File: src/rtl/mem_arb_pkg.sv
// Shared types and constants for the L1 memory-port arbiter.
package mem_arb_pkg;

   typedef enum logic [2:0] {
      IDLE    = 3'd0,
      IC_REQ  = 3'd1,
      IC_WAIT = 3'd2,
      DC_REQ  = 3'd3,
      DC_WAIT = 3'd4
   } arb_state_t;

   typedef enum logic {
      REQ_IC = 1'b0,
      REQ_DC = 1'b1
   } requester_t;

   localparam int unsigned WORD_OFFSET_BITS = 2;

endpackage

File: src/rtl/l1_mem_arbiter.sv
// Arbitrates the external memory port between I-cache line refills and D-cache word accesses.
// Optional macro ARB_ROUND_ROBIN_EN: alternate tie priority instead of favouring the D-cache.
module l1_mem_arbiter
   import mem_arb_pkg::*;
#(
   parameter int unsigned ADDR_W      = 32,
   parameter int unsigned DATA_W      = 32,
   parameter int unsigned BLOCK_WORDS = 4
) (
   input  logic                           clk_i,
   input  logic                           reset_i,
   input  logic                           ic_req_i,
   input  logic [ADDR_W-1:0]              ic_addr_i,
   output logic                           ic_gnt_o,
   output logic                           ic_rvalid_o,
   output logic [$clog2(BLOCK_WORDS)-1:0] ic_beat_o,
   output logic [DATA_W-1:0]              ic_rdata_o,
   output logic                           ic_done_o,
   input  logic                           dc_req_i,
   input  logic                           dc_we_i,
   input  logic [ADDR_W-1:0]              dc_addr_i,
   input  logic [DATA_W-1:0]              dc_wdata_i,
   output logic                           dc_gnt_o,
   output logic [DATA_W-1:0]              dc_rdata_o,
   output logic                           dc_done_o,
   output logic                           mem_req_o,
   output logic                           mem_we_o,
   output logic [ADDR_W-1:0]              mem_addr_o,
   output logic [DATA_W-1:0]              mem_wdata_o,
   input  logic                           mem_ready_i,
   input  logic                           mem_rvalid_i,
   input  logic [DATA_W-1:0]              mem_rdata_i
);

   localparam int unsigned BEAT_W = $clog2(BLOCK_WORDS);
   localparam logic [BEAT_W-1:0] LAST_BEAT = BEAT_W'(BLOCK_WORDS - 1);

   arb_state_t        state_q, state_d;
   logic [BEAT_W-1:0] beat_cnt_q, beat_cnt_d;
   requester_t        tie_winner;
   logic              grant_ic, grant_dc;

   // Offset bits below the line/word boundary never reach the memory bus.
   logic unused_addr;
   assign unused_addr = ^{ic_addr_i[BEAT_W+WORD_OFFSET_BITS-1:0],
                          dc_addr_i[WORD_OFFSET_BITS-1:0]};

   always_ff @(posedge clk_i or posedge reset_i) begin
      if (reset_i) begin
         state_q    <= IDLE;
         beat_cnt_q <= '0;
      end else begin
         state_q    <= state_d;
         beat_cnt_q <= beat_cnt_d;
      end
   end

`ifdef ARB_ROUND_ROBIN_EN
   requester_t last_gnt_q, last_gnt_d;

   // Reset as if the D-cache was served last so the I-cache wins the first tie.
   always_ff @(posedge clk_i or posedge reset_i) begin
      if (reset_i) begin
         last_gnt_q <= REQ_DC;
      end else begin
         last_gnt_q <= last_gnt_d;
      end
   end

   always_comb begin
      last_gnt_d = last_gnt_q;
      if (grant_ic) begin
         last_gnt_d = REQ_IC;
      end else if (grant_dc) begin
         last_gnt_d = REQ_DC;
      end
   end

   assign tie_winner = (last_gnt_q == REQ_DC) ? REQ_IC : REQ_DC;
`else
   assign tie_winner = REQ_DC;
`endif

   assign ic_gnt_o = (state_q == IC_REQ) || (state_q == IC_WAIT);
   assign dc_gnt_o = (state_q == DC_REQ) || (state_q == DC_WAIT);

   always_comb begin
      state_d     = state_q;
      beat_cnt_d  = beat_cnt_q;
      grant_ic    = 1'b0;
      grant_dc    = 1'b0;
      ic_rvalid_o = 1'b0;
      ic_beat_o   = '0;
      ic_rdata_o  = '0;
      ic_done_o   = 1'b0;
      dc_rdata_o  = '0;
      dc_done_o   = 1'b0;
      mem_req_o   = 1'b0;
      mem_we_o    = 1'b0;
      mem_addr_o  = '0;
      mem_wdata_o = '0;

      unique case (state_q)
         IDLE: begin
            if (ic_req_i && dc_req_i) begin
               grant_ic = (tie_winner == REQ_IC);
               grant_dc = (tie_winner == REQ_DC);
            end else begin
               grant_ic = ic_req_i;
               grant_dc = dc_req_i;
            end
            if (grant_ic) begin
               state_d = IC_REQ;
            end else if (grant_dc) begin
               state_d = DC_REQ;
            end
         end

         IC_REQ: begin
            mem_req_o  = 1'b1;
            mem_addr_o = {ic_addr_i[ADDR_W-1:BEAT_W+WORD_OFFSET_BITS], beat_cnt_q,
                          {WORD_OFFSET_BITS{1'b0}}};
            if (mem_ready_i) begin
               state_d = IC_WAIT;
            end
         end

         IC_WAIT: begin
            if (mem_rvalid_i) begin
               ic_rvalid_o = 1'b1;
               ic_rdata_o  = mem_rdata_i;
               ic_beat_o   = beat_cnt_q;
               if (beat_cnt_q == LAST_BEAT) begin
                  ic_done_o  = 1'b1;
                  beat_cnt_d = '0;
                  state_d    = IDLE;
               end else begin
                  beat_cnt_d = beat_cnt_q + BEAT_W'(1);
                  state_d    = IC_REQ;
               end
            end
         end

         DC_REQ: begin
            mem_req_o   = 1'b1;
            mem_we_o    = dc_we_i;
            mem_addr_o  = {dc_addr_i[ADDR_W-1:WORD_OFFSET_BITS], {WORD_OFFSET_BITS{1'b0}}};
            mem_wdata_o = dc_wdata_i;
            if (mem_ready_i) begin
               // Stores complete on acceptance; loads wait for read data.
               if (dc_we_i) begin
                  dc_done_o = 1'b1;
                  state_d   = IDLE;
               end else begin
                  state_d = DC_WAIT;
               end
            end
         end

         DC_WAIT: begin
            if (mem_rvalid_i) begin
               dc_done_o  = 1'b1;
               dc_rdata_o = mem_rdata_i;
               state_d    = IDLE;
            end
         end

         default: begin
            state_d    = IDLE;
            beat_cnt_d = '0;
         end
      endcase
   end

endmodule

File: config.mk
export PLATFORM = asap7
export DESIGN_NAME = l1_mem_arbiter
export DESIGN_NICKNAME = d
export VERILOG_FILES = /design/src/rtl/mem_arb_pkg.sv /design/src/rtl/l1_mem_arbiter.sv
export SDC_FILE = /design/constraint.sdc
export NUM_CORES = 1
export LEC_CHECK = 0
export BUFFER_PORTS_ARGS = -buffer_cell BUFx2_ASAP7_75t_R
export CORE_ASPECT_RATIO = 0.7
export CORE_MARGIN = 1.5
export CORE_UTILIZATION = 35
export CORNER = TC
export CTS_BUF_LIST = BUFx4_ASAP7_75t_R BUFx8_ASAP7_75t_R BUFx16f_ASAP7_75t_R
export DETAILED_ROUTE_END_ITERATION = 6
export PLACE_DENSITY = 0.87
export SLEW_MARGIN = 20
export SYNTH_ARGS = -nofsm -noshare
export SYNTH_HDL_FRONTEND = slang
export SYNTH_SLANG_ARGS = --single-unit
File: constraint.sdc
# times in ps, capacitances in fF
create_clock -name clk_i -period 250 [get_ports clk_i]
set_input_delay 25 -clock clk_i [delete_from_list [all_inputs] [get_ports clk_i]]
set_output_delay 25 -clock clk_i [all_outputs]
set_load 1 [all_outputs]
# Word level (Yosys, flattened, before mapping)

Cells that the tools add are included.

Add/sub/neg operators: 1
Equal/unequal tests: 10
Muxes and demuxes: 33
Bitwise gates (word level): 1
Reductions and logical operators: 8

Operators with widths:

| operator                                                              | count |
|---|---|
| 32-bit 2-to-1 mux                                                     | 4 |
| 32-bit one-hot mux with 2 select lines                                | 1 |
| 3-bit 2-to-1 mux                                                      | 7 |
| 3-bit one-hot mux with 5 select lines                                 | 1 |
| 1-bit 2-to-1 mux                                                      | 14 |
| 2-bit 2-to-1 mux                                                      | 4 |
| 2-bit inequality test, second input constant                          | 4 |
| 3-bit by 2-bit equality test with 1-bit output, second input constant | 2 |
| 5-bit AND reduction                                                   | 1 |
| 2-bit one-hot mux with 2 select lines                                 | 1 |
| 4-bit OR reduction                                                    | 1 |
| 3-bit by 1-bit equality test with 1-bit output, second input constant | 1 |
| 3-bit equality test, second input constant                            | 1 |
| 3-bit logical NOT                                                     | 1 |
| 3-bit inequality test, second input constant                          | 1 |
| 2-bit by 1-bit adder with 2-bit output, second input constant         | 1 |
| 2-bit equality test, second input constant                            | 1 |
| 1-bit logical OR                                                      | 2 |
| 1-bit one-hot mux with 2 select lines                                 | 1 |
| 2-bit AND reduction                                                   | 1 |
| 2-bit OR reduction                                                    | 1 |
| 1-bit logical AND                                                     | 1 |
| 1-bit NOT                                                             | 1 |

Bits in registers: 5
Input port bits: 135
Output and inout port bits: 137
Word-level logic and storage cells: 55

# Logic depth before layout (Yosys ltp)

Gate-level depths: netlist of run 1.

Word-level depth: 6
Depth in mapped cells: 6

# Least setup slack after synthesis of run 1

No wires, ideal clock.

Path kind: register to output
Start point: register state_q[1]
End point: output ic_beat_o[0]
Arrival time: 189.8 ps
Path slack: 35.2 ps
Cell stages (with the launch flop): 7
Buffers on the path: 3
Cell sequence: DFFASRHQNx1 -> BUFx6f -> INVx4 -> AND4x1 -> BUFx6f -> BUFx12f -> AND2x4

Cells in the longest elaborated chain, start to end: 2

RTL lines:

| element                                        | RTL line              | source |
|---|---|---|
| start: declaration                             | l1_mem_arbiter.sv:38  | `arb_state_t state_q, state_d;` |
| start signal: assignment                       | l1_mem_arbiter.sv:53  | `state_q <= state_d;` |
| 3-bit by 2-bit equality test with 1-bit output | l1_mem_arbiter.sv:103 | `unique case (state_q)` |
| 2-bit 2-to-1 mux                               | l1_mem_arbiter.sv:103 |  |
| end: declaration                               | l1_mem_arbiter.sv:16  | `output logic [$clog2(BLOCK_WORDS)-1:0] ic_beat_o,` |

No other way between the ends.

# Worst setup path in the final report of run 1

Start point: register state_q[1]
End point: output ic_rdata_o[19]

Cells in the longest elaborated chain, start to end: 2

RTL lines:

| element                                        | RTL line              | source |
|---|---|---|
| 3-bit by 2-bit equality test with 1-bit output | l1_mem_arbiter.sv:103 |  |
| 32-bit 2-to-1 mux                              | l1_mem_arbiter.sv:103 |  |
| end: declaration                               | l1_mem_arbiter.sv:17  | `output logic [DATA_W-1:0] ic_rdata_o,` |

No other way between the ends.

==> run_results.csv, run 1 <==
group,metric,value,unit
grt,gr-total-overflow,0,
drt,drtPass1Iterations,3,
yosys,synth_top_area_share,34.2,%
grt,grt_start_max_net_pins,38,
timing,finalWorstSetupSlack,-36.7,ps
yosys,post_synth_and_or_nand_nor_area_fraction,64.4,%
drt,route.detailed.drc,0,
power,cellLeakagePower,65.5,nW
critical_path,critPathMaxStageDelay,59,ps
yosys,synthesized_netlist_cell_count,262,
drt,m3RoutedLength,514,um
power,vdd_ir_drop_max,0.00870,V
timing,setup_violations,135,
floorplanning,chipHeight,10.3,um
drt,wl_m4,260,um
placed_design,buffer_ports.inserted,263,
placed_design,placement.cell_area,45.6,um2
clocking,cts_inserted_buffers,3,
layout,fin_nets,668,
floorplanning,coreArea,72.8,um2
timing,fin_worst_hold_slack,5.21,ps
floorplanning,die_w,13.4,um
timing,timing_max_transition_violations_final,0,
critical_path,crit_arrival,262,ps
critical_path,cp_slowest_cell,"DFFASRHQNx1",
yosys,synthesis.area_per_instance,0.102,um2
yosys,compound_cell_area_share_of_the_yosys_netlist,14.5,%
clocking,h_tree_depth_reported_by_cts,1,
floorplanning,io-pin-count,272,
layout,finish.instance_area,52.3,um2
critical_path,path_buf_inv,4,
critical_path,critPathRequiredTime,225,ps
yosys,synth_area,26.6,um2
timing,worst-slew-pin-transition,61.7,ps
outcome,failed_checks,"setup timing",
drt,detail_route.wl_per_cell,2.21,um
critical_path,worst_r2r_path_depth,8,
critical_path,end_kind,"primary output",
drt,dr.first_iter.drc_count,29,
timing,timing.clock.skew,1.07,ps
yosys,dominant_combinational_cell_family_by_area_after_synthesis,"simple AND/OR/NAND/NOR gates",
timing,final.period_utilization,115,%
timing,max_freq,3490,MHz
layout,drive_gt1_share,82.1,%
timing,period_minus_slack,287,ps
drt,num_vias,3562,
yosys,yosys.area_share.adder,0,%
layout,diodes,0,
drt,final_antenna_net_count,0,
placed_design,detailedPlacementHpwl,1050,um
critical_path,timing.critical_path.fanout_max,11,
floorplanning,initial_utilization,36.5,%
grt,globalRouteTotalUtil,10.6,%
clocking,tritoncts_num_sinks,5,
drt,topRoutingLayerUsed,"M5",
critical_path,crit_chain,"BUFx3, INVx4, AND4x2, BUFx4f, AND2x4, BUFx2",
critical_path,critical_path.startpoint_type,"flop",
critical_path,path_delay_family,"buffers and inverters",
flow_run,maxCapViolations,0,
placed_design,gp_congestion,0.618,
floorplanning,die_area,138,um2
drt,routed_wl,1290,um
outcome,status,"complete, but fails checks",
layout,finish.utilization,71.9,%
placed_design,dpl_worst_slack,5.17,ps
yosys,ys.warnings.count,1,
timing,timing.max_slew.rel_slack,80.7,%
timing,finalSetupTns,-3876,ps
yosys,netlist_top_cells_area,"AND2x2 (34%), AND2x4 (16%), AO21x1 (12%), AND3x1 (11%), DFFASRHQNx1 (7.1%)",
yosys,synthesized_flop_and_latch_total,5,
floorplanning,rows,26,
critical_path,worst_r2r_start,"state_q[1]",
drt,m2_length,390,um
timing,rsz0062_at_grt,"true",
timing,hold_viol_final,0,
min_path,hold_path.class,"in -> async",
yosys,xor_xnor_fraction_of_synth_area,1.21,%
critical_path,setup.worst_path.class,"reg -> out",
power,power_per_cell_area,18700,nW/um2
layout,flow.area_growth_from_synthesis,96.7,%
clocking,worst_skew_pair.late_latency,45,ps
grt,grt_pass1_vias,3456,
yosys,synth.lib_cells_used.distinct,24,
clocking,root_buffer,"BUFx4",
clocking,tritoncts,"done",
drt,via_per_inst,6.10,
yosys,ys_seq_area_share,7.13,%
grt,grt_pass1_wl,1870,um
clocking,clkTransAtPathRegs,11,ps
critical_path,instance_count_on_the_critical_path,6,
yosys,synth_top_cell_by_area,"AND2x2",
clocking,cts_buffer_depth,2,
critical_path,critPathLaunch,"state_q[1]",
-- per-layer routing --
| metal | GRT usage [%] | vias up |
|---|---|---|
| M1 | - | 1370 |
| M2 | 19.0 | 1701 |
| M3 | 18.4 | 358 |
| M4 | 9.38 | 133 |
| M5 | 6.09 | 0 |
| M6 | 0 | 0 |
| M7 | 0 | - |
-- area by class of cell --
| cell class | instances | area (um2) |
|---|---|---|
| repair buffers | 289 | 24.7 |
| multi-input cells | 218 | 23.1 |
| fillers | 401 | 20.5 |
| flip-flops and latches | 5 | 1.90 |
| well taps | 52 | 1.52 |
| inverters | 9 | 0.437 |
| clock buffers | 4 | 0.408 |
| tie cells | 7 | 0.306 |
-- what timing repair did --
| action | in CTS | in global routing |
|---|---|---|
| setup endpoints to repair | 135 | 136 |
| pin swaps | 31 | 10 |
| setup buffers | 8 | 1 |
| resized for setup | 134 | 6 |
| hold buffers | 1 | 0 |
| cloned | 8 | 0 |
| hold endpoints to repair | 5 | 0 |
-- report_power, final --
part,internal (mW),total (mW),switching [mW]
Sequential,0.0384,0.0477,0.00929
Combinational,0.550,0.892,0.342
Clock,0.0283,0.0382,0.00986
-- registers in the layout, indices dropped and copies added, names as in the netlist --
name,flops
beat_cnt_q,2
state_q,3
-- cells in the mapped netlist --
| master | count |
|---|---|
| XNOR2x2 | 1 |
| NOR2x2 | 1 |
| NAND2x1 | 2 |
| OR2x2 | 1 |
| AO32x1 | 4 |
| DFFASRHQNx1 | 5 |
| XOR2x2 | 1 |
| AND2x2 | 104 |
| OA211x2 | 2 |
| INVx1 | 8 |
| TIEHIx1 | 1 |
| OR4x1 | 1 |
| AND2x4 | 29 |
| INVx4 | 1 |
| AO21x1 | 35 |
| AND4x1 | 1 |
| AND3x1 | 34 |
| BUFx6f | 2 |
| OA21x2 | 1 |
| BUFx12f | 3 |
| BUFx3 | 8 |
| BUFx2 | 15 |
| AND3x4 | 1 |
| TIELOx1 | 1 |
-- per-stage QoR --
step                std cells  power (mW)
floorplan                 267       0.557
global placement          562       0.741
detailed placement        562       0.751
CTS                       583       0.968
global route              584        1.02
finish                    584       0.978
-- placed cells by master, fill, tap and decap left out --
cell type    instances
AO21x1              35
OR2x2                1
BUFx12f              6
BUFx3               69
OA21x2               1
AND4x2               1
INVx4                1
DFFASRHQNx1          5
XNOR2x2              1
BUFx4                4
TIELOx1              2
XOR2x2               1
BUFx4f               2
NOR2x2               1
AND3x4               1
AND3x1              34
OA211x2              2
AND2x4              58
BUFx2              194
NAND2x1              1
AND2x2              75
NAND2x2              1
AO32x1               4
INVx1                8
TIEHIx1              5
OR4x1                1
BUFx6f              17
BUFx10               1
-- path summary, 6_finish.rpt --
path	end	slack (ps)
max reg2reg	state_q[1]	3
min reg2reg	beat_cnt_q[0]	98
max in group asynchronous	state_q[0]	234
min in group clk_i	state_q[2]	11
max	ic_rdata_o[19]	-37
min	beat_cnt_q[0]	5
-- worst min-delay path: cells and delay by family --
| kind | cells | cell delay [ps] |
|---|---|---|
| buffers and inverters | 3 | 53 |
-- logic make-up after synthesis --
logic type,after synthesis
flops,5
xor+xnor,2
compound gates,42
simple gates,174
buf+inv,37
other cells,2
Note: power is estimated with default switching activity, not from simulation.
==> run 2, diff against run 1 <==
--- a/config.mk
+++ b/config.mk
@@ -12,7 +12,7 @@
 export CORNER = TC
 export CTS_BUF_LIST = BUFx4_ASAP7_75t_R BUFx8_ASAP7_75t_R BUFx16f_ASAP7_75t_R
 export DETAILED_ROUTE_END_ITERATION = 6
-export PLACE_DENSITY = 0.87
+export PLACE_DENSITY = 0.84
 export SLEW_MARGIN = 20
 export SYNTH_ARGS = -nofsm -noshare
 export SYNTH_HDL_FRONTEND = slang
==> run 2 against run 1 <==
  * The run still ends with setup timing unresolved
  * Sequential power about the same
  * Combinational power is 2% lower
  * Via count is 0.48% higher
  * Clock power hardly changed
  * Sequential cell count unchanged
  * First-iteration DRC count is 97% higher
  * Count of clock-buffer cells in the layout unchanged
  * Critical path type unchanged
  * Largest cell class unchanged
==> run_results.csv, run 2 (synthesis gave the netlist of run 1 again) <==
group,metric,value,unit
placed_design,buffer_ports.inserted,263,
power,power_per_cell_area,18100,nW/um2
power,vdd_ir_drop_max,0.00821,V
grt,grt_start_max_net_pins,38,
drt,routed_wl,1310,um
drt,drtPass1Iterations,4,
timing,hold_viol_final,0,
timing,setup_violations,133,
timing,finalWorstSetupSlack,-46.7,ps
floorplanning,die_w,13.4,um
grt,gr-total-overflow,0,
outcome,failed_checks,"setup timing",
power,cellLeakagePower,68.9,nW
timing,final.period_utilization,119,%
clocking,h_tree_depth_reported_by_cts,1,
layout,drive_gt1_share,82.5,%
timing,max_freq,3370,MHz
clocking,cts_inserted_buffers,3,
grt,grt_pass1_wl,1790,um
floorplanning,chipHeight,10.3,um
layout,layout_common_cells,"BUFx2 (195), AND2x2 (97), BUFx3 (53)",
timing,rsz0062_at_grt,"true",
clocking,tritoncts_num_sinks,5,
layout,finish.utilization,73.0,%
critical_path,worst_r2r_start,"state_q[1]",
layout,largest_reg_flops,3,
timing,fin_worst_hold_slack,5.13,ps
clocking,cts_buffer_depth,2,
layout,diodes,0,
drt,final_antenna_net_count,0,
critical_path,setup.worst_path.class,"reg -> out",
critical_path,ff2ff_setup_slack,10,ps
floorplanning,coreArea,72.8,um2
critical_path,rr_endpoint,"beat_cnt_q[0]",
critical_path,worst_r2r_path_depth,7,
placed_design,gp_congestion,0.601,
floorplanning,initial_utilization,36.5,%
drt,num_vias,3579,
critical_path,critPathMaxStageDelay,66,ps
layout,largest_registers,"state_q x3, beat_cnt_q x2",
critical_path,timing.critical_path.fanout_max,9,
clocking,worst_skew_pair.late_latency,45,ps
clocking,root_buffer,"BUFx4",
critical_path,crit_chain,"BUFx3, INVx4, AND4x2, BUFx6f, AND2x2, BUFx2",
timing,period_minus_slack,297,ps
outcome,status,"complete, but fails checks",
critical_path,end_kind,"primary output",
placed_design,detailedPlacementHpwl,1030,um
timing,timing.max_slew.rel_slack,81.2,%
drt,route.detailed.drc,0,
grt,grt_pass1_vias,3382,
layout,layout.cells.most_common,"BUFx2",
floorplanning,die_area,138,um2
critical_path,path_delay_family,"buffers and inverters",
critical_path,critical_path.startpoint_type,"flop",
flow_run,maxCapViolations,0,
clocking,clkTransAtPathRegs,11,ps
layout,flow.area_growth_from_synthesis,99.8,%
timing,worst-slew-pin-transition,60.1,ps
critical_path,crit_arrival,272,ps
critical_path,critPathRequiredTime,225,ps
drt,detail_route.wl_per_cell,2.21,um
timing,timing_max_transition_violations_final,0,
placed_design,dpl_worst_slack,-0.934,ps
min_path,hold_path.class,"in -> async",
floorplanning,rows,26,
timing,timing.clock.skew,1.25,ps
clocking,tritoncts,"done",
drt,dr.first_iter.drc_count,57,
drt,via_per_inst,6.03,
critical_path,path_buf_inv,4,
layout,fin_nets,678,
grt,globalRouteTotalUtil,10.0,%
critical_path,cp_slowest_cell,"DFFASRHQNx1",
layout,largest-register,"state_q",
floorplanning,io-pin-count,272,
==> run 2: worst min-delay path, stage by stage <==
cell	delay, ps
BUFx2	15
BUFx2	17
INVx1	21
==> run 2: power by group <==
group	total [mW]	switching, mW	internal (mW)
logic	0.877	0.342	0.535
registers	0.0478	0.00936	0.0384
clock network	0.0380	0.00969	0.0283
total	0.962	0.361	0.602
==> run 2: routing by layer <==
metal / wire [um] / global-route usage (%) / share of wire, %
M6: 0 / 0 / 0
M3: 559 / 17.9 / 43
M2: 410 / 17.4 / 31
M7: 0 / 0 / 0
M4: 218 / 8.49 / 17
M5: 125 / 5.77 / 9.5
==> run 2: repair_timing <==
item                                   in CTS  in global routing
setup endpoints to repair                 135                137
hold buffers                                1                  0
endpoints found under the hold margin       5                  0
pin swaps                                  19                 14
gates cloned                                3                 11
setup buffers                               5                  7
gates resized for setup                    60                 88
==> run 2: cell type report <==
| class | instances | area [um2] |
|---|---|---|
| repair buffers | 295 | 26.1 |
| tie cells | 7 | 0.306 |
| fillers | 385 | 19.7 |
| multi-input cells | 222 | 22.4 |
| inverters | 9 | 0.481 |
| well taps | 52 | 1.52 |
| clock buffers | 4 | 0.408 |
| flip-flops and latches | 5 | 1.90 |
==> run 2: per-stage QoR <==
stage	instance area, um2	instances	setup TNS [ps]	power, mW
after global routing	53.1	594	-4779	1.00
after CTS	48.4	577	-4569	0.834
after floorplan	26.8	267	0	0.557
after detailed placement	45.9	564	-2.67	0.759
final	53.1	594	-3904	0.962
after global placement	45.9	564	0	0.749
==> run 2: worst max-delay path by stage <==
| stage | to | start | depth (start not counted) |
|---|---|---|---|
| after global placement | dc_rdata_o[2] | state_q[1] | 6 |
| final | ic_beat_o[1] | state_q[1] | 6 |
| after global routing | ic_beat_o[1] | state_q[1] | 6 |
| after floorplan | ic_beat_o[0] | state_q[1] | 6 |
| after detailed placement | dc_rdata_o[6] | state_q[1] | 6 |
| after CTS | ic_rdata_o[2] | state_q[1] | 6 |
==> run 3, diff against run 2 <==
--- a/config.mk
+++ b/config.mk
@@ -6,13 +6,14 @@
 export NUM_CORES = 1
 export LEC_CHECK = 0
 export BUFFER_PORTS_ARGS = -buffer_cell BUFx2_ASAP7_75t_R
-export CORE_ASPECT_RATIO = 0.7
+export CORE_ASPECT_RATIO = 0.8
 export CORE_MARGIN = 1.5
 export CORE_UTILIZATION = 35
 export CORNER = TC
 export CTS_BUF_LIST = BUFx4_ASAP7_75t_R BUFx8_ASAP7_75t_R BUFx16f_ASAP7_75t_R
+export CTS_CLUSTER_DIAMETER = 20
 export DETAILED_ROUTE_END_ITERATION = 6
-export PLACE_DENSITY = 0.84
+export PLACE_DENSITY_LB_ADDON = 0.12
 export SLEW_MARGIN = 20
 export SYNTH_ARGS = -nofsm -noshare
 export SYNTH_HDL_FRONTEND = slang
==> run 3 against run 2 <==
  * The flow still finishes with violations (setup timing)
  * Wire length is 6.6% lower
  * Utilization is 2.7 points lower
  * Maximum frequency is 5.3% higher
  * Sequential share of layout area is 0.10 points higher
  * First-iteration DRC count is 33% lower
  * Die area is 0.37% lower
  * Non-clock buffer count is 9 lower
  * Hold slack better by 0.64 ps
  * Count of clock-buffer cells in the layout stayed put
  * Critical endpoint is now ic_rdata_o[31]
==> run_results.csv, run 3 (synthesis gave the netlist of run 1 again) <==
group,metric,value,unit
drt,final_antenna_net_count,0,
critical_path,setup.worst_path.class,"reg -> out",
placed_design,detailedPlacementHpwl,1020,um
timing,max_freq,3550,MHz
drt,detail_route.wl_per_cell,2.09,um
power,cellLeakagePower,67.0,nW
layout,drive_gt1_share,82.1,%
power,power_per_cell_area,17300,nW/um2
floorplanning,coreArea,73.5,um2
critical_path,critical_path.startpoint_type,"flop",
power,post_layout_power,0.895,mW
grt,grt_start_max_net_pins,38,
critical_path,critPathMaxStageDelay,74,ps
critical_path,path_buf_inv,3,
placed_design,buffer_ports.inserted,263,
layout,largest_registers,"state_q x3, beat_cnt_q x2",
critical_path,cp_slowest_cell,"DFFASRHQNx1",
layout,num-fill-cells,441,
timing,timing_max_transition_violations_final,0,
timing,final.period_utilization,113,%
timing,timing.max_slew.rel_slack,69.3,%
layout,largest-register,"state_q",
min_path,hold_path.class,"in -> async",
layout,largest_reg_flops,3,
floorplanning,io-pin-count,272,
drt,num_vias,3435,
floorplanning,die_area,138,um2
critical_path,timing.critical_path.fanout_max,9,
outcome,failed_checks,"setup timing",
drt,dr.first_iter.drc_count,38,
layout,diodes,0,
layout,flow.area_growth_from_synthesis,94.2,%
critical_path,crit_arrival,257,ps
timing,period_minus_slack,282,ps
floorplanning,rows,28,
drt,route.detailed.drc,0,
placed_design,gp_congestion,0.559,
flow_run,maxCapViolations,0,
placed_design,placement.cell_area,46.0,um2
critical_path,end_kind,"primary output",
timing,hold_viol_final,0,
floorplanning,chipHeight,10.8,um
grt,globalRouteTotalUtil,9.88,%
power,vdd_ir_drop_max,0.00592,V
layout,layout.cells.most_common,"BUFx2",
clocking,cts_buffer_depth,2,
floorplanning,die_w,12.7,um
timing,setup_violations,134,
drt,via_per_inst,5.86,
outcome,status,"complete, but fails checks",
critical_path,critPathRequiredTime,225,ps
clocking,tritoncts_num_sinks,5,
timing,rsz0062_at_grt,"true",
critical_path,crit_chain,"INVx4, AND4x2, BUFx6f, AND2x2, BUFx2",
timing,finalSetupTns,-3273,ps
grt,grt_pass1_vias,3374,
grt,grt_pass1_wl,1750,um
clocking,h_tree_depth_reported_by_cts,1,
clocking,root_buffer,"BUFx4",
grt,gr-total-overflow,0,
timing,timing.clock.skew,0.788,ps
timing,finalWorstSetupSlack,-31.9,ps
floorplanning,initial_utilization,36.2,%
timing,worst-slew-pin-transition,98.3,ps
clocking,cts_inserted_buffers,3,
timing,fin_worst_hold_slack,5.78,ps
layout,fin_nets,666,
clocking,tritoncts,"done",
drt,routed_wl,1230,um
clocking,clkTransAtPathRegs,11,ps
layout,layout_common_cells,"BUFx2 (194), AND2x2 (98), BUFx6f (46)",
clocking,worst_skew_pair.late_latency,45,ps
drt,drtPass1Iterations,4,
critical_path,path_delay_family,"flip-flops",
layout,finish.instance_area,51.7,um2
-- run 3: layer usage --
metal / GRT usage, % / wire, um
M7: 0 / 0
M6: 0 / 0
M5: 6.45 / 166
M4: 7.13 / 186
M3: 18.1 / 491
M2: 17.3 / 380
-- run 3: area by class of cell --
cell class                      instances  area [um2]  area share [%]
Tap cell                               56        1.63            3.16
Clock buffer                            4       0.408           0.790
Inverter                                9       0.437           0.847
Tie cell                                7       0.306           0.593
Sequential cell                         5        1.90            3.67
Multi-Input combinational cell        219        21.9            42.4
Timing Repair Buffer                  286        25.0            48.5
-- run 3: timing repair --
item                       CTS  global route
hold endpoints to repair     5             0
cloned                       4             1
setup buffers                4             2
resized for setup           81            53
pin swaps                   12             9
setup endpoints to repair  135           135
hold buffers                 1             0
-- run 3: final timing paths --
path	start	slack [ps]	cells past startpoint	endpoint
max in group asynchronous	reset_i	233	3	beat_cnt_q[0]
hold / removal	reset_i	6	3	state_q[0]
setup reg to reg	state_q[1]	4	7	state_q[1]
hold reg to reg	state_q[0]	95	2	state_q[0]
setup / recovery	state_q[1]	-32	5	ic_rdata_o[31]
min in group clk_i	mem_ready_i	10	2	state_q[2]
-- run 3: worst min-delay path, cell delays in order --
cell and delay [ps]:
BUFx2 15, BUFx2 17, INVx1 22
-- run 3: stage by stage --
stage / instances / setup WS (ps) / utilization (%)
3_5_place_dp: 570 / 2.84 / 62.6
4_1_cts: 583 / -38.3 / 68.3
6_report: 586 / -31.9 / 70.3
5_1_grt: 586 / -40.1 / 70.3
2_1_floorplan: 267 / 35.2 / -
3_3_place_gp: 570 / 5.24 / 62.6
-- run 3: report_power, final --
part / switching, mW / leakage (nW) / internal, mW
Combinational: 0.315 / 65.7 / 0.492
Sequential: 0.0105 / 0.857 / 0.0384
Clock: 0.0103 / 0.477 / 0.0283
